==> src/rtl/conv_enc_block_sched_if.sv <==
// Bundle of descriptor, encoder-control, subblock-FIFO and output-stream signals
// shared by the block scheduler (master) and its surrounding logic (slave).
interface conv_enc_block_sched_if;
    logic       desc_valid;
    logic       desc_ready;
    logic       desc_len;
    logic [7:0] desc_tail;
    logic       data_valid;
    logic       code_block_length;
    logic [7:0] tail_byte;
    logic       computation_done;
    logic       rdreq_subblock;
    logic [7:0] q0;
    logic [7:0] q1;
    logic [7:0] q2;
    logic       out_valid;
    logic       out_ready;
    logic [7:0] out_data;
    logic [1:0] out_stream;
    logic       out_last;
    logic       busy;
    logic       timeout_err;

    modport master (
        input  desc_valid, desc_len, desc_tail, computation_done, q0, q1, q2, out_ready,
        output desc_ready, data_valid, code_block_length, tail_byte, rdreq_subblock,
               out_valid, out_data, out_stream, out_last, busy, timeout_err
    );

    modport slave (
        output desc_valid, desc_len, desc_tail, computation_done, q0, q1, q2, out_ready,
        input  desc_ready, data_valid, code_block_length, tail_byte, rdreq_subblock,
               out_valid, out_data, out_stream, out_last, busy, timeout_err
    );
endinterface

==> src/rtl/conv_enc_block_sched.sv <==
// Runs the convolutional encoder one code block at a time and drains its three
// subblock FIFOs as a single interleaved q0,q1,q2 ready/valid byte stream.
module conv_enc_block_sched #(
    parameter int unsigned SHORT_BYTES  = 132,
    parameter int unsigned LONG_BYTES   = 768,
    parameter int unsigned DONE_TIMEOUT = 20000
) (
    input  logic                    clk,
    input  logic                    reset,
    conv_enc_block_sched_if.master  io_sched
);
    localparam int unsigned CW = $clog2(LONG_BYTES);
    localparam int unsigned WW = (DONE_TIMEOUT > 1) ? $clog2(DONE_TIMEOUT) : 1;
    localparam logic [CW-1:0] SHORT_LAST = CW'(SHORT_BYTES - 1);
    localparam logic [CW-1:0] LONG_LAST  = CW'(LONG_BYTES - 1);
    localparam logic [WW-1:0] WD_LAST    = WW'(DONE_TIMEOUT - 1);

    typedef enum logic [2:0] {
        S_IDLE, S_LAUNCH, S_WAIT_DONE, S_READ, S_CAPTURE, S_EMIT0, S_EMIT1, S_EMIT2
    } state_t;

    state_t        r_state;
    state_t        w_next;
    logic          r_len;
    logic [7:0]    r_tail;
    logic [CW-1:0] r_cnt;
    logic [WW-1:0] r_wdog;
    logic          r_err;
    logic [7:0]    r_b0;
    logic [7:0]    r_b1;
    logic [7:0]    r_b2;
    logic          w_last_byte;
    logic          w_expire;

    assign w_last_byte = (r_cnt == (r_len ? LONG_LAST : SHORT_LAST));
    assign w_expire    = (DONE_TIMEOUT != 0) && (r_wdog == WD_LAST);

    always_ff @(posedge clk) begin
        if (reset) r_state <= S_IDLE;
        else       r_state <= w_next;
    end

    always_comb begin
        w_next = r_state;
        unique case (r_state)
            S_IDLE:      if (io_sched.desc_valid) w_next = S_LAUNCH;
            S_LAUNCH:    w_next = S_WAIT_DONE;
            // done takes priority over a watchdog expiry in the same cycle
            S_WAIT_DONE: if (io_sched.computation_done) w_next = S_READ;
                         else if (w_expire)             w_next = S_IDLE;
            S_READ:      w_next = S_CAPTURE;
            S_CAPTURE:   w_next = S_EMIT0;
            S_EMIT0:     if (io_sched.out_ready) w_next = S_EMIT1;
            S_EMIT1:     if (io_sched.out_ready) w_next = S_EMIT2;
            S_EMIT2:     if (io_sched.out_ready) w_next = w_last_byte ? S_IDLE : S_READ;
            default:     w_next = S_IDLE;
        endcase
    end

    always_ff @(posedge clk) begin
        if (reset) begin
            r_len  <= 1'b0;
            r_tail <= '0;
            r_cnt  <= '0;
            r_wdog <= '0;
            r_err  <= 1'b0;
            r_b0   <= '0;
            r_b1   <= '0;
            r_b2   <= '0;
        end else begin
            case (r_state)
                S_IDLE: if (io_sched.desc_valid) begin
                    r_len  <= io_sched.desc_len;
                    r_tail <= io_sched.desc_tail;
                end
                S_LAUNCH: begin
                    r_wdog <= '0;
                    r_cnt  <= '0;
                end
                S_WAIT_DONE: if (!io_sched.computation_done) begin
                    if (w_expire) r_err  <= 1'b1;
                    else          r_wdog <= r_wdog + 1'b1;
                end
                S_CAPTURE: begin
                    r_b0 <= io_sched.q0;
                    r_b1 <= io_sched.q1;
                    r_b2 <= io_sched.q2;
                end
                S_EMIT2: if (io_sched.out_ready) r_cnt <= w_last_byte ? '0 : r_cnt + 1'b1;
                default: ;
            endcase
        end
    end

    always_comb begin
        io_sched.desc_ready     = (r_state == S_IDLE);
        io_sched.data_valid     = (r_state == S_LAUNCH);
        io_sched.rdreq_subblock = (r_state == S_READ);
        io_sched.busy           = (r_state != S_IDLE);
        io_sched.out_valid      = 1'b0;
        io_sched.out_data       = '0;
        io_sched.out_stream     = 2'd0;
        io_sched.out_last       = 1'b0;
        case (r_state)
            S_EMIT0: begin
                io_sched.out_valid  = 1'b1;
                io_sched.out_data   = r_b0;
                io_sched.out_stream = 2'd0;
            end
            S_EMIT1: begin
                io_sched.out_valid  = 1'b1;
                io_sched.out_data   = r_b1;
                io_sched.out_stream = 2'd1;
            end
            S_EMIT2: begin
                io_sched.out_valid  = 1'b1;
                io_sched.out_data   = r_b2;
                io_sched.out_stream = 2'd2;
                io_sched.out_last   = w_last_byte;
            end
            default: ;
        endcase
    end

    assign io_sched.code_block_length = r_len;
    assign io_sched.tail_byte         = r_tail;
    assign io_sched.timeout_err       = r_err;
endmodule

==> src/flat_wrapper.sv <==
// flat-port wrapper written by rule: the top's interface ports become plain ports
module conv_enc_block_sched_flat 
#(
    parameter int unsigned SHORT_BYTES  = 132,
    parameter int unsigned LONG_BYTES   = 768,
    parameter int unsigned DONE_TIMEOUT = 20000
)
  (clk, reset, io_sched_desc_valid, io_sched_desc_len, io_sched_desc_tail, io_sched_computation_done, io_sched_q0, io_sched_q1, io_sched_q2, io_sched_out_ready, io_sched_desc_ready, io_sched_data_valid, io_sched_code_block_length, io_sched_tail_byte, io_sched_rdreq_subblock, io_sched_out_valid, io_sched_out_data, io_sched_out_stream, io_sched_out_last, io_sched_busy, io_sched_timeout_err);
  conv_enc_block_sched_if io_sched_i ();
  input  logic clk;
  input  logic reset;
  input wire logic [$bits(io_sched_i.desc_valid)-1:0] io_sched_desc_valid;
  input wire logic [$bits(io_sched_i.desc_len)-1:0] io_sched_desc_len;
  input wire logic [$bits(io_sched_i.desc_tail)-1:0] io_sched_desc_tail;
  input wire logic [$bits(io_sched_i.computation_done)-1:0] io_sched_computation_done;
  input wire logic [$bits(io_sched_i.q0)-1:0] io_sched_q0;
  input wire logic [$bits(io_sched_i.q1)-1:0] io_sched_q1;
  input wire logic [$bits(io_sched_i.q2)-1:0] io_sched_q2;
  input wire logic [$bits(io_sched_i.out_ready)-1:0] io_sched_out_ready;
  output wire logic [$bits(io_sched_i.desc_ready)-1:0] io_sched_desc_ready;
  output wire logic [$bits(io_sched_i.data_valid)-1:0] io_sched_data_valid;
  output wire logic [$bits(io_sched_i.code_block_length)-1:0] io_sched_code_block_length;
  output wire logic [$bits(io_sched_i.tail_byte)-1:0] io_sched_tail_byte;
  output wire logic [$bits(io_sched_i.rdreq_subblock)-1:0] io_sched_rdreq_subblock;
  output wire logic [$bits(io_sched_i.out_valid)-1:0] io_sched_out_valid;
  output wire logic [$bits(io_sched_i.out_data)-1:0] io_sched_out_data;
  output wire logic [$bits(io_sched_i.out_stream)-1:0] io_sched_out_stream;
  output wire logic [$bits(io_sched_i.out_last)-1:0] io_sched_out_last;
  output wire logic [$bits(io_sched_i.busy)-1:0] io_sched_busy;
  output wire logic [$bits(io_sched_i.timeout_err)-1:0] io_sched_timeout_err;
  assign io_sched_i.desc_valid = io_sched_desc_valid;
  assign io_sched_i.desc_len = io_sched_desc_len;
  assign io_sched_i.desc_tail = io_sched_desc_tail;
  assign io_sched_i.computation_done = io_sched_computation_done;
  assign io_sched_i.q0 = io_sched_q0;
  assign io_sched_i.q1 = io_sched_q1;
  assign io_sched_i.q2 = io_sched_q2;
  assign io_sched_i.out_ready = io_sched_out_ready;
  assign io_sched_desc_ready = io_sched_i.desc_ready;
  assign io_sched_data_valid = io_sched_i.data_valid;
  assign io_sched_code_block_length = io_sched_i.code_block_length;
  assign io_sched_tail_byte = io_sched_i.tail_byte;
  assign io_sched_rdreq_subblock = io_sched_i.rdreq_subblock;
  assign io_sched_out_valid = io_sched_i.out_valid;
  assign io_sched_out_data = io_sched_i.out_data;
  assign io_sched_out_stream = io_sched_i.out_stream;
  assign io_sched_out_last = io_sched_i.out_last;
  assign io_sched_busy = io_sched_i.busy;
  assign io_sched_timeout_err = io_sched_i.timeout_err;
  conv_enc_block_sched #(.SHORT_BYTES(SHORT_BYTES), .LONG_BYTES(LONG_BYTES), .DONE_TIMEOUT(DONE_TIMEOUT)) u_core (.clk(clk), .reset(reset), .io_sched(io_sched_i));
endmodule
==> config.mk <==
export PLATFORM = asap7
export DESIGN_NAME = conv_enc_block_sched_flat
export DESIGN_NICKNAME = d
export VERILOG_FILES = /design/src/rtl/conv_enc_block_sched_if.sv /design/src/rtl/conv_enc_block_sched.sv /design/src/flat_wrapper.sv
export SDC_FILE = /design/constraint.sdc
export NUM_CORES = 1
export LEC_CHECK = 0
export ABC_AREA = 1
export BUFFER_PORTS_ARGS = -buffer_cell BUFx2_ASAP7_75t_R
export CORE_MARGIN = 1.2
export CORE_UTILIZATION = 40
export CORNER = BC
export DETAILED_ROUTE_END_ITERATION = 12
export GPL_ROUTABILITY_DRIVEN = 0
export PLACE_DENSITY = 0.63
export SLEW_MARGIN = 5
export SYNTH_ARGS = -nofsm -noshare
export SYNTH_HDL_FRONTEND = slang
export SYNTH_SLANG_ARGS = --single-unit
==> constraint.sdc <==
# times in ps, capacitances in fF
create_clock -name clk -period 200 [get_ports clk]
set_clock_uncertainty 15 [all_clocks]
set_input_delay 20 -clock clk [delete_from_list [all_inputs] [get_ports clk]]
set_output_delay 20 -clock clk [all_outputs]
set_load 2 [all_outputs]
==> reports/qor.csv, run 1 <==
metric,value,unit
RSZ-0062 raised after global routing,yes,
setup ws final,-37.4,ps
worst path bufs/invs,3,
Final ANT Viol Nets,0,
Area growth syn-to-layout,47.6,%
Synthesized Nets,420,
Fin Setup TNS,-1038,ps
GRT Util Overall,7.36,%
most frequent cells in the layout,"BUFx2 (151), BUFx3 (62), DFFHQNx1 (59)",
Adder-Cell Fraction of Synth Area,0,%
via/cell ratio,5.88,
"commonest non-fill, non-tap cell in the layout",BUFx2,
antenna diode count,0,
Final Max Slew Viols,0,
fin crit share,119,%
critical-path maximum fanout,5,
root buf cell,BUFx4,
H-tree depth,3,
height of the die,13.4,µm
vias in the first global route,3945,
cell repeated most along the worst path,BUFx6f,
Area contributors post-synth,"DFFHQNx1 (38%), NAND2x1 (9.8%), OA211x2 (8.5%)",
die area,178,µm²
fraction of layout cells with a size suffix above 1,55.6,%
Slew headroom,82.2,%
Critical Path Sink Type,output pin,
compound-cell area share of the yosys netlist,22.2,%
initial core utilization,40.7,%
Worst-path clk slew,19,ps
Mapped Cells,382,
"Req. time, crit path",165,ps
Yosys top cell area share,37.7,%
M3 Usage GRT,14.9,%
CP peak stage delay,51,ps
core area,118,µm²
Peak VDD IR,14.8,mV
M2 GRT Util,15.3,%
final hold vios,0,
Max Cap Viol,0,
simple-gate share of the synthesized area,29.4,%
port buffer count,63,
Synth area leader,DFFHQNx1,
TritonCTS clock tree,built,
Startpoint Class,flip-flop,
final wirelength,1100,µm
worst min-delay path class,input pin to flip-flop,
Ys Warns,1,
WL/cell,1.58,µm
width of the die,13.4,µm
Final min period,237,ps
io pins,64,
"flops & latches, synth",62,
outcome,"complete, but fails checks",
hpwl dp,700,µm
M2 WL,431,µm
largest family of logic cells by synthesized area,simple AND/OR/NAND/NOR gates,
NetSw,670,µW
Cell Int Power,1.17,mW
M4 routed WL,70,µm
via count,4072,
# rows,40,
PwrDens,25900,nW/µm²
Crit Path Class,flip-flop to output pin,
Sequential Power Share,33.6,%
post-synthesis cell type count,34,
fin nets,646,
total grt overflow,0,
TritonRoute pass-1 iters,2,
M3 Wirelength,545,µm
xor/xnor share of the synthesized area,1.03,%
Worst Max-Slew Pin Slew,56.9,ps
GR Util M4,2.84,%
DRC violation count after routing,0,
cell area after synthesis,48.0,µm²
TritonCTS buffer count,9,
Sink Count,62,
sequential-to-total area share from yosys stat,37.7,%
first-pass GRT wire length,1720,µm
Sw Ratio,36.5,%
Tot Pwr,1.84,mW
clock network power share,22.3,%
WP data arrival,202,ps
final setup fails,74,
worst hold slack,2.59,ps
Finished Core Util,60.1,%
clock insertion delay at the later pin of the skew report,48,ps
Mean Syn Cell Area,0.126,µm²
DRT iter0 DRCs,69,
Max clock buf depth,2,
f_max,4210,MHz
Comb power frac,44.1,%
CP Cell Sequence,BUFx6f -> NOR2x2 -> NAND2x2 -> BUFx6f -> NOR2x1 -> AO221x1 -> BUFx3,
Crit path max-delay family,flip-flops,
leakage,48.3,nW
largest net degree at the start of global routing,29,
Place WS,1.15,ps
"Slowest-stage cell, CP",DFFHQNx2,
most used routing layer in global routing,M2,
failing checks,setup timing,
-- registers in the layout (all words and copies together) (netlist names) --
name / cells
u_core.r_b0: 8
u_core.r_cnt: 10
u_core.r_b2: 8
u_core.r_b1: 8
u_core.io_sched.code_block_length: 1
u_core.io_sched.timeout_err: 1
u_core.r_wdog: 15
u_core.io_sched.tail_byte: 8
u_core.r_state: 3
-- per-layer routing --
layer | share of wire (%) | vias up
M4 | 6.4 | 49
M5 | 4.6 | 0
M1 | - | 1699
M3 | 50 | 183
M2 | 39 | 2141
M6 | 0 | 0
M7 | 0 | -
-- metrics by stage --
step	cells	area, µm²
after CTS	672	67.8
final	693	70.8
after floorplan	382	48.2
after global placement	548	57.2
after global routing	693	70.8
after detailed placement	548	57.2
-- power by group through the flow --
| stage | logic [mW] | clock network, mW | registers (mW) |
|---|---|---|---|
| floorplan | 0.488 | 0 | 0.640 |
| CTS | 0.696 | 0.417 | 0.617 |
| detailed placement | 0.630 | 0 | 0.636 |
| global placement | 0.626 | 0 | 0.635 |
| global route | 0.846 | 0.429 | 0.621 |
| finish | 0.810 | 0.409 | 0.618 |
-- worst min-delay path: stages --
cell and delay (ps):
BUFx2 10, INVx1 10, AOI22x1 13, NAND2x2 9, NOR3x1 9, AOI21x1 7
-- final timing paths --
check | end | startpoint | slack [ps] | cells after the start
max | io_sched_out_data[3] | u_core.r_state[0]$_SDFFE_PP0P_ | -37 | 7
min | u_core.r_state[1]$_SDFFE_PP0P_ | io_sched_out_ready | 3 | 6
max reg2reg | u_core.r_b0[7]$_SDFFE_PP0P_ | u_core.r_state[0]$_SDFFE_PP0P_ | -17 | 9
min reg2reg | u_core.r_cnt[5]$_SDFFE_PP0P_ | u_core.r_cnt[5]$_SDFFE_PP0P_ | 24 | 1
-- synthesized netlist by cell type, drive strengths merged --
master	number
OA21	11
OR3	4
NAND3	3
DFFHQN	62
XOR2	3
NOR3	6
AO21	10
AOI21	16
AO221	8
INV	62
NOR2	47
NAND2	59
AO32	1
OR2	3
AND2	9
AND3	8
OR4	3
AOI22	1
OAI21	11
BUF	18
AND4	2
OA211	35
-- cell type report --
cell class	instances	area [µm²]
Fill cell	626	47.0
Multi-Input combinational cell	243	26.3
Timing Repair Buffer	230	18.9
Sequential cell	62	18.1
Inverter	62	2.97
Tap cell	80	2.33
Clock buffer	10	1.36
Clock inverter	6	0.816
-- kinds of logic (layout without fill, tap and decap cells) --
group,Yosys count,in the layout
AND/OR/NAND/NOR,144,147
buffers and inverters,80,308
XOR/XNOR,3,3
AO/OA/AOI/OAI,93,93
flip-flops,62,62
-- what timing repair did --
item / in CTS / in global routing
pin swaps: 5 / 12
gates cloned: 1 / 5
hold buffers: 104 / 0
setup endpoints to repair: 14 / 63
setup buffers: 3 / 17
hold endpoints to repair: 39 / 0
gates resized for setup: 26 / 30
Note: power is estimated with default switching activity, not from simulation.
==> inputs of run 2 (changes only) <==
Settings changed: CORE_ASPECT_RATIO set to 0.8, PLACE_DENSITY 0.63 to 0.64.
==> reports/qor.csv, run 2 (synthesis results as in run 1) <==
metric,value,unit
outcome,"complete, but fails checks",
failing checks,setup timing,
M2 WL,437,µm
worst setup path end,io_sched_out_data[2],
final setup fails,43,
Max clock buf depth,2,
most frequent cells in the layout,"BUFx2 (136), BUFx3 (61), DFFHQNx1 (59)",
fin nets,626,
port buffer count,63,
f_max,4320,MHz
final wirelength,1070,µm
"Req. time, crit path",165,ps
Peak VDD IR,7.09,mV
Largest regs,"u_core.r_wdog x15, u_core.r_cnt x10",
clock insertion delay at the later pin of the skew report,46,ps
GRT Util Overall,7.30,%
TritonRoute pass-1 iters,3,
width of the die,14.6,µm
Finished Core Util,60.2,%
worst min-delay path class,input pin to flip-flop,
Final Max Slew Viols,0,
most used routing layer in global routing,M2,
io pins,64,
height of the die,12.2,µm
TritonCTS buffer count,9,
Area growth syn-to-layout,43.9,%
number of flip-flops in the largest register,15,
Final min period,231,ps
DRT iter0 DRCs,115,
Slew headroom,80.5,%
GR Util M4,3.29,%
die area,179,µm²
worst hold slack,1.40,ps
Worst Max-Slew Pin Slew,62.3,ps
M3 Wirelength,496,µm
Fin Setup TNS,-387,ps
Final ANT Viol Nets,0,
hold path cells,4,
antenna diode count,0,
hpwl dp,691,µm
Max Cap Viol,0,
via/cell ratio,6.00,
Critical Path Sink Type,output pin,
first-pass GRT wire length,1700,µm
TritonCTS clock tree,built,
M3 Usage GRT,13.5,%
core area,115,µm²
M2 GRT Util,16.3,%
Crit Path Class,flip-flop to output pin,
largest net degree at the start of global routing,35,
fraction of layout cells with a size suffix above 1,54.1,%
via count,3975,
critical-path maximum fanout,5,
fin crit share,116,%
reg-to-reg critical path startpoint,u_core.r_state[0]$_SDFFE_PP0P_,
Register Area,18.1,µm²
total grt overflow,0,
# rows,35,
WL/cell,1.61,µm
Fillers,567,
RSZ-0062 raised after global routing,yes,
PwrDens,27900,nW/µm²
reg2reg end,u_core.r_b1[5]$_SDFFE_PP0P_,
Worst Reg-to-Reg Cells,7,
DRC violation count after routing,0,
Startpoint Class,flip-flop,
FF-to-FF setup slack,-8,ps
initial core utilization,41.8,%
multi-input logic area,25.9,µm²
Sink Count,62,
leakage,47.5,nW
Worst-path clk slew,17,ps
H-tree depth,3,
final hold vios,0,
"commonest non-fill, non-tap cell in the layout",BUFx2,
setup ws final,-31.3,ps
vias in the first global route,3841,
Largest Register,u_core.r_wdog,
M4 routed WL,97,µm
WP data arrival,196,ps
Critical path origin,u_core.r_state[0]$_SDFFE_PP0P_,
root buf cell,BUFx4,
[run 2: cell count changes in the layout (fill, tap and decap cells not counted), moves of 2 or more]
cell	delta
INVx2	+2
BUFx4f	+3
BUFx6f	-4
BUFx2	-15
NAND2x2	-4
BUFx12	+2
INVx5	-3
[run 2: worst min-delay path by stage]
stage                      start  slack [ps]                                        endpoint
2_1_floorplan  io_sched_desc_len          16  u_core.io_sched.code_block_length$_SDFFE_PP0P_
3_3_place_gp               reset          22                   u_core.r_wdog[6]$_SDFFE_PP0P_
3_5_place_dp               reset          22                   u_core.r_wdog[5]$_SDFFE_PP0P_
4_1_cts           io_sched_q0[1]        0.04                     u_core.r_b0[1]$_SDFFE_PP0P_
5_1_grt           io_sched_q1[2]         0.2                     u_core.r_b1[2]$_SDFFE_PP0P_
6_report          io_sched_q1[2]           1                     u_core.r_b1[2]$_SDFFE_PP0P_
[run 2: worst max-delay path, stage by stage (launching register included)]
cell and delay, ps:
DFFHQNx2 55, NOR2x2 14, NAND2x2 15, BUFx6f 17
NOR2x1 8, AO221x1 24, BUFx3 15
[run 2: cell type report]
class,instances,area share (%)
Clock inverter,2,0.211
Timing Repair Buffer,213,25.4
Inverter,62,4.20
Multi-Input combinational cell,240,37.5
Clock buffer,14,3.44
Tap cell,70,2.96
Sequential cell,62,26.2
[run 2: metal layers]
layer | vias up | share of wire [%]
M3 | 190 | 46
M6 | 0 | 0
M1 | 1657 | -
M5 | 0 | 3.6
M4 | 40 | 9.1
M7 | - | 0
M2 | 2088 | 41
[run 2: power breakdown]
| group | switching, mW | internal (mW) | total (mW) |
|---|---|---|---|
| Sequential | 0.0490 | 0.573 | 0.622 |
| Clock | 0.186 | 0.324 | 0.510 |
| Combinational | 0.400 | 0.393 | 0.792 |
[run 2: per-stage QoR]
| stage | cells | cell area (µm²) | setup WS [ps] | total power, mW |
|---|---|---|---|---|
| after floorplan | 382 | 48.2 | -3.78 | 1.13 |
| after global placement | 533 | 56.6 | 1.01 | 1.25 |
| after detailed placement | 533 | 56.6 | -1.06 | 1.26 |
| after CTS | 640 | 66.4 | -28.6 | 1.82 |
| after global routing | 663 | 69.1 | -37.1 | 1.98 |
| final | 663 | 69.1 | -31.3 | 1.92 |
[run 2: timing repair]
action / 4_1_cts / 5_1_grt
gates resized for setup: 20 / 21
endpoints found under the setup margin: 12 / 64
hold endpoints to repair: 38 / 8
pin swaps: 4 / 16
cloned: 1 / 3
hold buffers: 80 / 8
setup buffers: 10 / 13
==> inputs of run 3 (changes only) <==
Settings changed: PLACE_DENSITY 0.64 to not set.
==> reports/qor.csv, run 3 (synthesis results as in run 1) <==
metric,value,unit
outcome,"complete, but fails checks",
failing checks,setup timing,
Worst Reg-to-Reg Cells,12,
WP data arrival,196,ps
largest net degree at the start of global routing,27,
M3 Usage GRT,13.1,%
worst min-delay path class,input pin to flip-flop,
"Design Area, Final",69.4,µm²
Fillers,579,
f_max,4330,MHz
Worst Max-Slew Pin Slew,49.2,ps
multi-input logic area,26.3,µm²
fraction of layout cells with a size suffix above 1,54.2,%
M2 GRT Util,16.3,%
Sw Ratio,34.3,%
TritonCTS buffer count,9,
setup ws final,-30.8,ps
most frequent cells in the layout,"BUFx2 (141), DFFHQNx1 (59), INVx1 (54)",
TritonRoute pass-1 iters,4,
die area,179,µm²
placed inst area,57.2,µm²
Peak VDD IR,8.52,mV
FF-to-FF setup slack,-21,ps
RSZ-0062 raised after global routing,yes,
width of the die,14.6,µm
Worst-path clk slew,17,ps
DRT iter0 DRCs,72,
"Req. time, crit path",165,ps
Critical Path Sink Type,output pin,
Final min period,231,ps
Largest regs,"u_core.r_wdog x15, u_core.r_cnt x10",
NetSw,639,µW
final wirelength,1080,µm
Final ANT Viol Nets,0,
GRT Util Overall,7.24,%
"commonest non-fill, non-tap cell in the layout",BUFx2,
Register Area,18.1,µm²
antenna diode count,0,
Sink Count,62,
total grt overflow,0,
number of flip-flops in the largest register,15,
fin nets,629,
root buf cell,BUFx4,
io pins,64,
critical-path maximum fanout,5,
Max Cap Viol,0,
Final Max Slew Viols,0,
via count,3983,
clock network power share,23.5,%
core area,115,µm²
first-pass GRT wire length,1670,µm
via/cell ratio,5.98,
hold path cells,4,
Crit Path Class,flip-flop to output pin,
DRC violation count after routing,0,
GR Util M4,3.71,%
hpwl dp,725,µm
Area growth syn-to-layout,44.6,%
height of the die,12.2,µm
WL/cell,1.62,µm
fin crit share,115,%
most used routing layer in global routing,M2,
Max clock buf depth,2,
Cell Int Power,1.22,mW
TritonCTS clock tree,built,
Comb power frac,43.3,%
final hold vios,0,
# rows,35,
vias in the first global route,3751,
Startpoint Class,flip-flop,
final setup fails,53,
initial core utilization,41.8,%
H-tree depth,3,
Slew headroom,84.6,%
Largest Register,u_core.r_wdog,
Sequential Power Share,33.2,%
port buffer count,63,
leakage,47.7,nW
PwrDens,26900,nW/µm²
clock insertion delay at the later pin of the skew report,46,ps
Tot Pwr,1.86,mW
run 3: changes by cell type in the layout (fill, tap and decap cells not counted):
cell,before,now
BUFx2,136,141
INVx5,1,3
NAND2x1,52,53
BUFx3,61,52
BUFx24,2,1
BUFx6f,12,18
INVx2,6,5
NAND2x2,7,9
BUFx4f,4,2
run 3: metrics by stage:
step | setup slack, ps | cells | utilization [%] | TNS, ps | hold slack (ps)
finish | -30.8 | 666 | 60.4 | -674 | 1.79
global route | -38.7 | 666 | 60.4 | -990 | -0.0585
CTS | -32.6 | 643 | 57.9 | -398 | 0.0735
detailed placement | 0.664 | 541 | 49.9 | 0 | 22.0
global placement | -0.871 | 541 | 49.9 | -0.871 | 21.7
floorplan | -3.78 | 382 | - | -9.97 | 16.1
run 3: area by class of cell:
class	instances	share of cell area, %
Clock inverter	3	0.357
Multi-Input combinational cell	243	37.9
Tap cell	70	2.94
Inverter	62	4.25
Timing Repair Buffer	213	25.7
Sequential cell	62	26.1
Clock buffer	13	2.73
run 3: repair_timing:
action	in CTS	in global routing
hold buffers	78	12
setup endpoints to repair	14	55
setup buffers	7	9
cloned	1	3
gates resized for setup	19	31
endpoints found under the hold margin	38	19
pin swaps	10	11
run 3: final timing paths:
check                                       from                              to
hold reg to reg     u_core.r_cnt[5]$_SDFFE_PP0P_    u_core.r_cnt[5]$_SDFFE_PP0P_
setup reg to reg  u_core.r_state[0]$_SDFFE_PP0P_  u_core.r_state[1]$_SDFFE_PP0P_
setup / recovery  u_core.r_state[0]$_SDFFE_PP0P_            io_sched_out_data[6]
hold / removal                    io_sched_q1[2]     u_core.r_b1[2]$_SDFFE_PP0P_
run 3: power groups by stage:
| stage | sequential, mW | clock (mW) | combinational [mW] |
|---|---|---|---|
| finish | 0.618 | 0.438 | 0.807 |
| detailed placement | 0.638 | 0 | 0.620 |
| global route | 0.622 | 0.458 | 0.840 |
| floorplan | 0.640 | 0 | 0.488 |
| CTS | 0.618 | 0.444 | 0.724 |
| global placement | 0.638 | 0 | 0.619 |
run 3: worst max-delay path: stages, from the launching register on:
cell and delay, ps:
DFFHQNx2 46, BUFx6f 15, NOR2x2 9, NAND2x2 12, BUFx6f 17, NOR2x1 9
AO221x1 23, BUFx2 15
run 3: per-layer routing:
| metal | routed length [µm] | vias to the layer above |
|---|---|---|
| M5 | 40 | 0 |
| M4 | 95 | 42 |
| M1 | - | 1665 |
| M3 | 490 | 175 |
| M2 | 452 | 2101 |
| M6 | 0 | 0 |
| M7 | 0 | - |
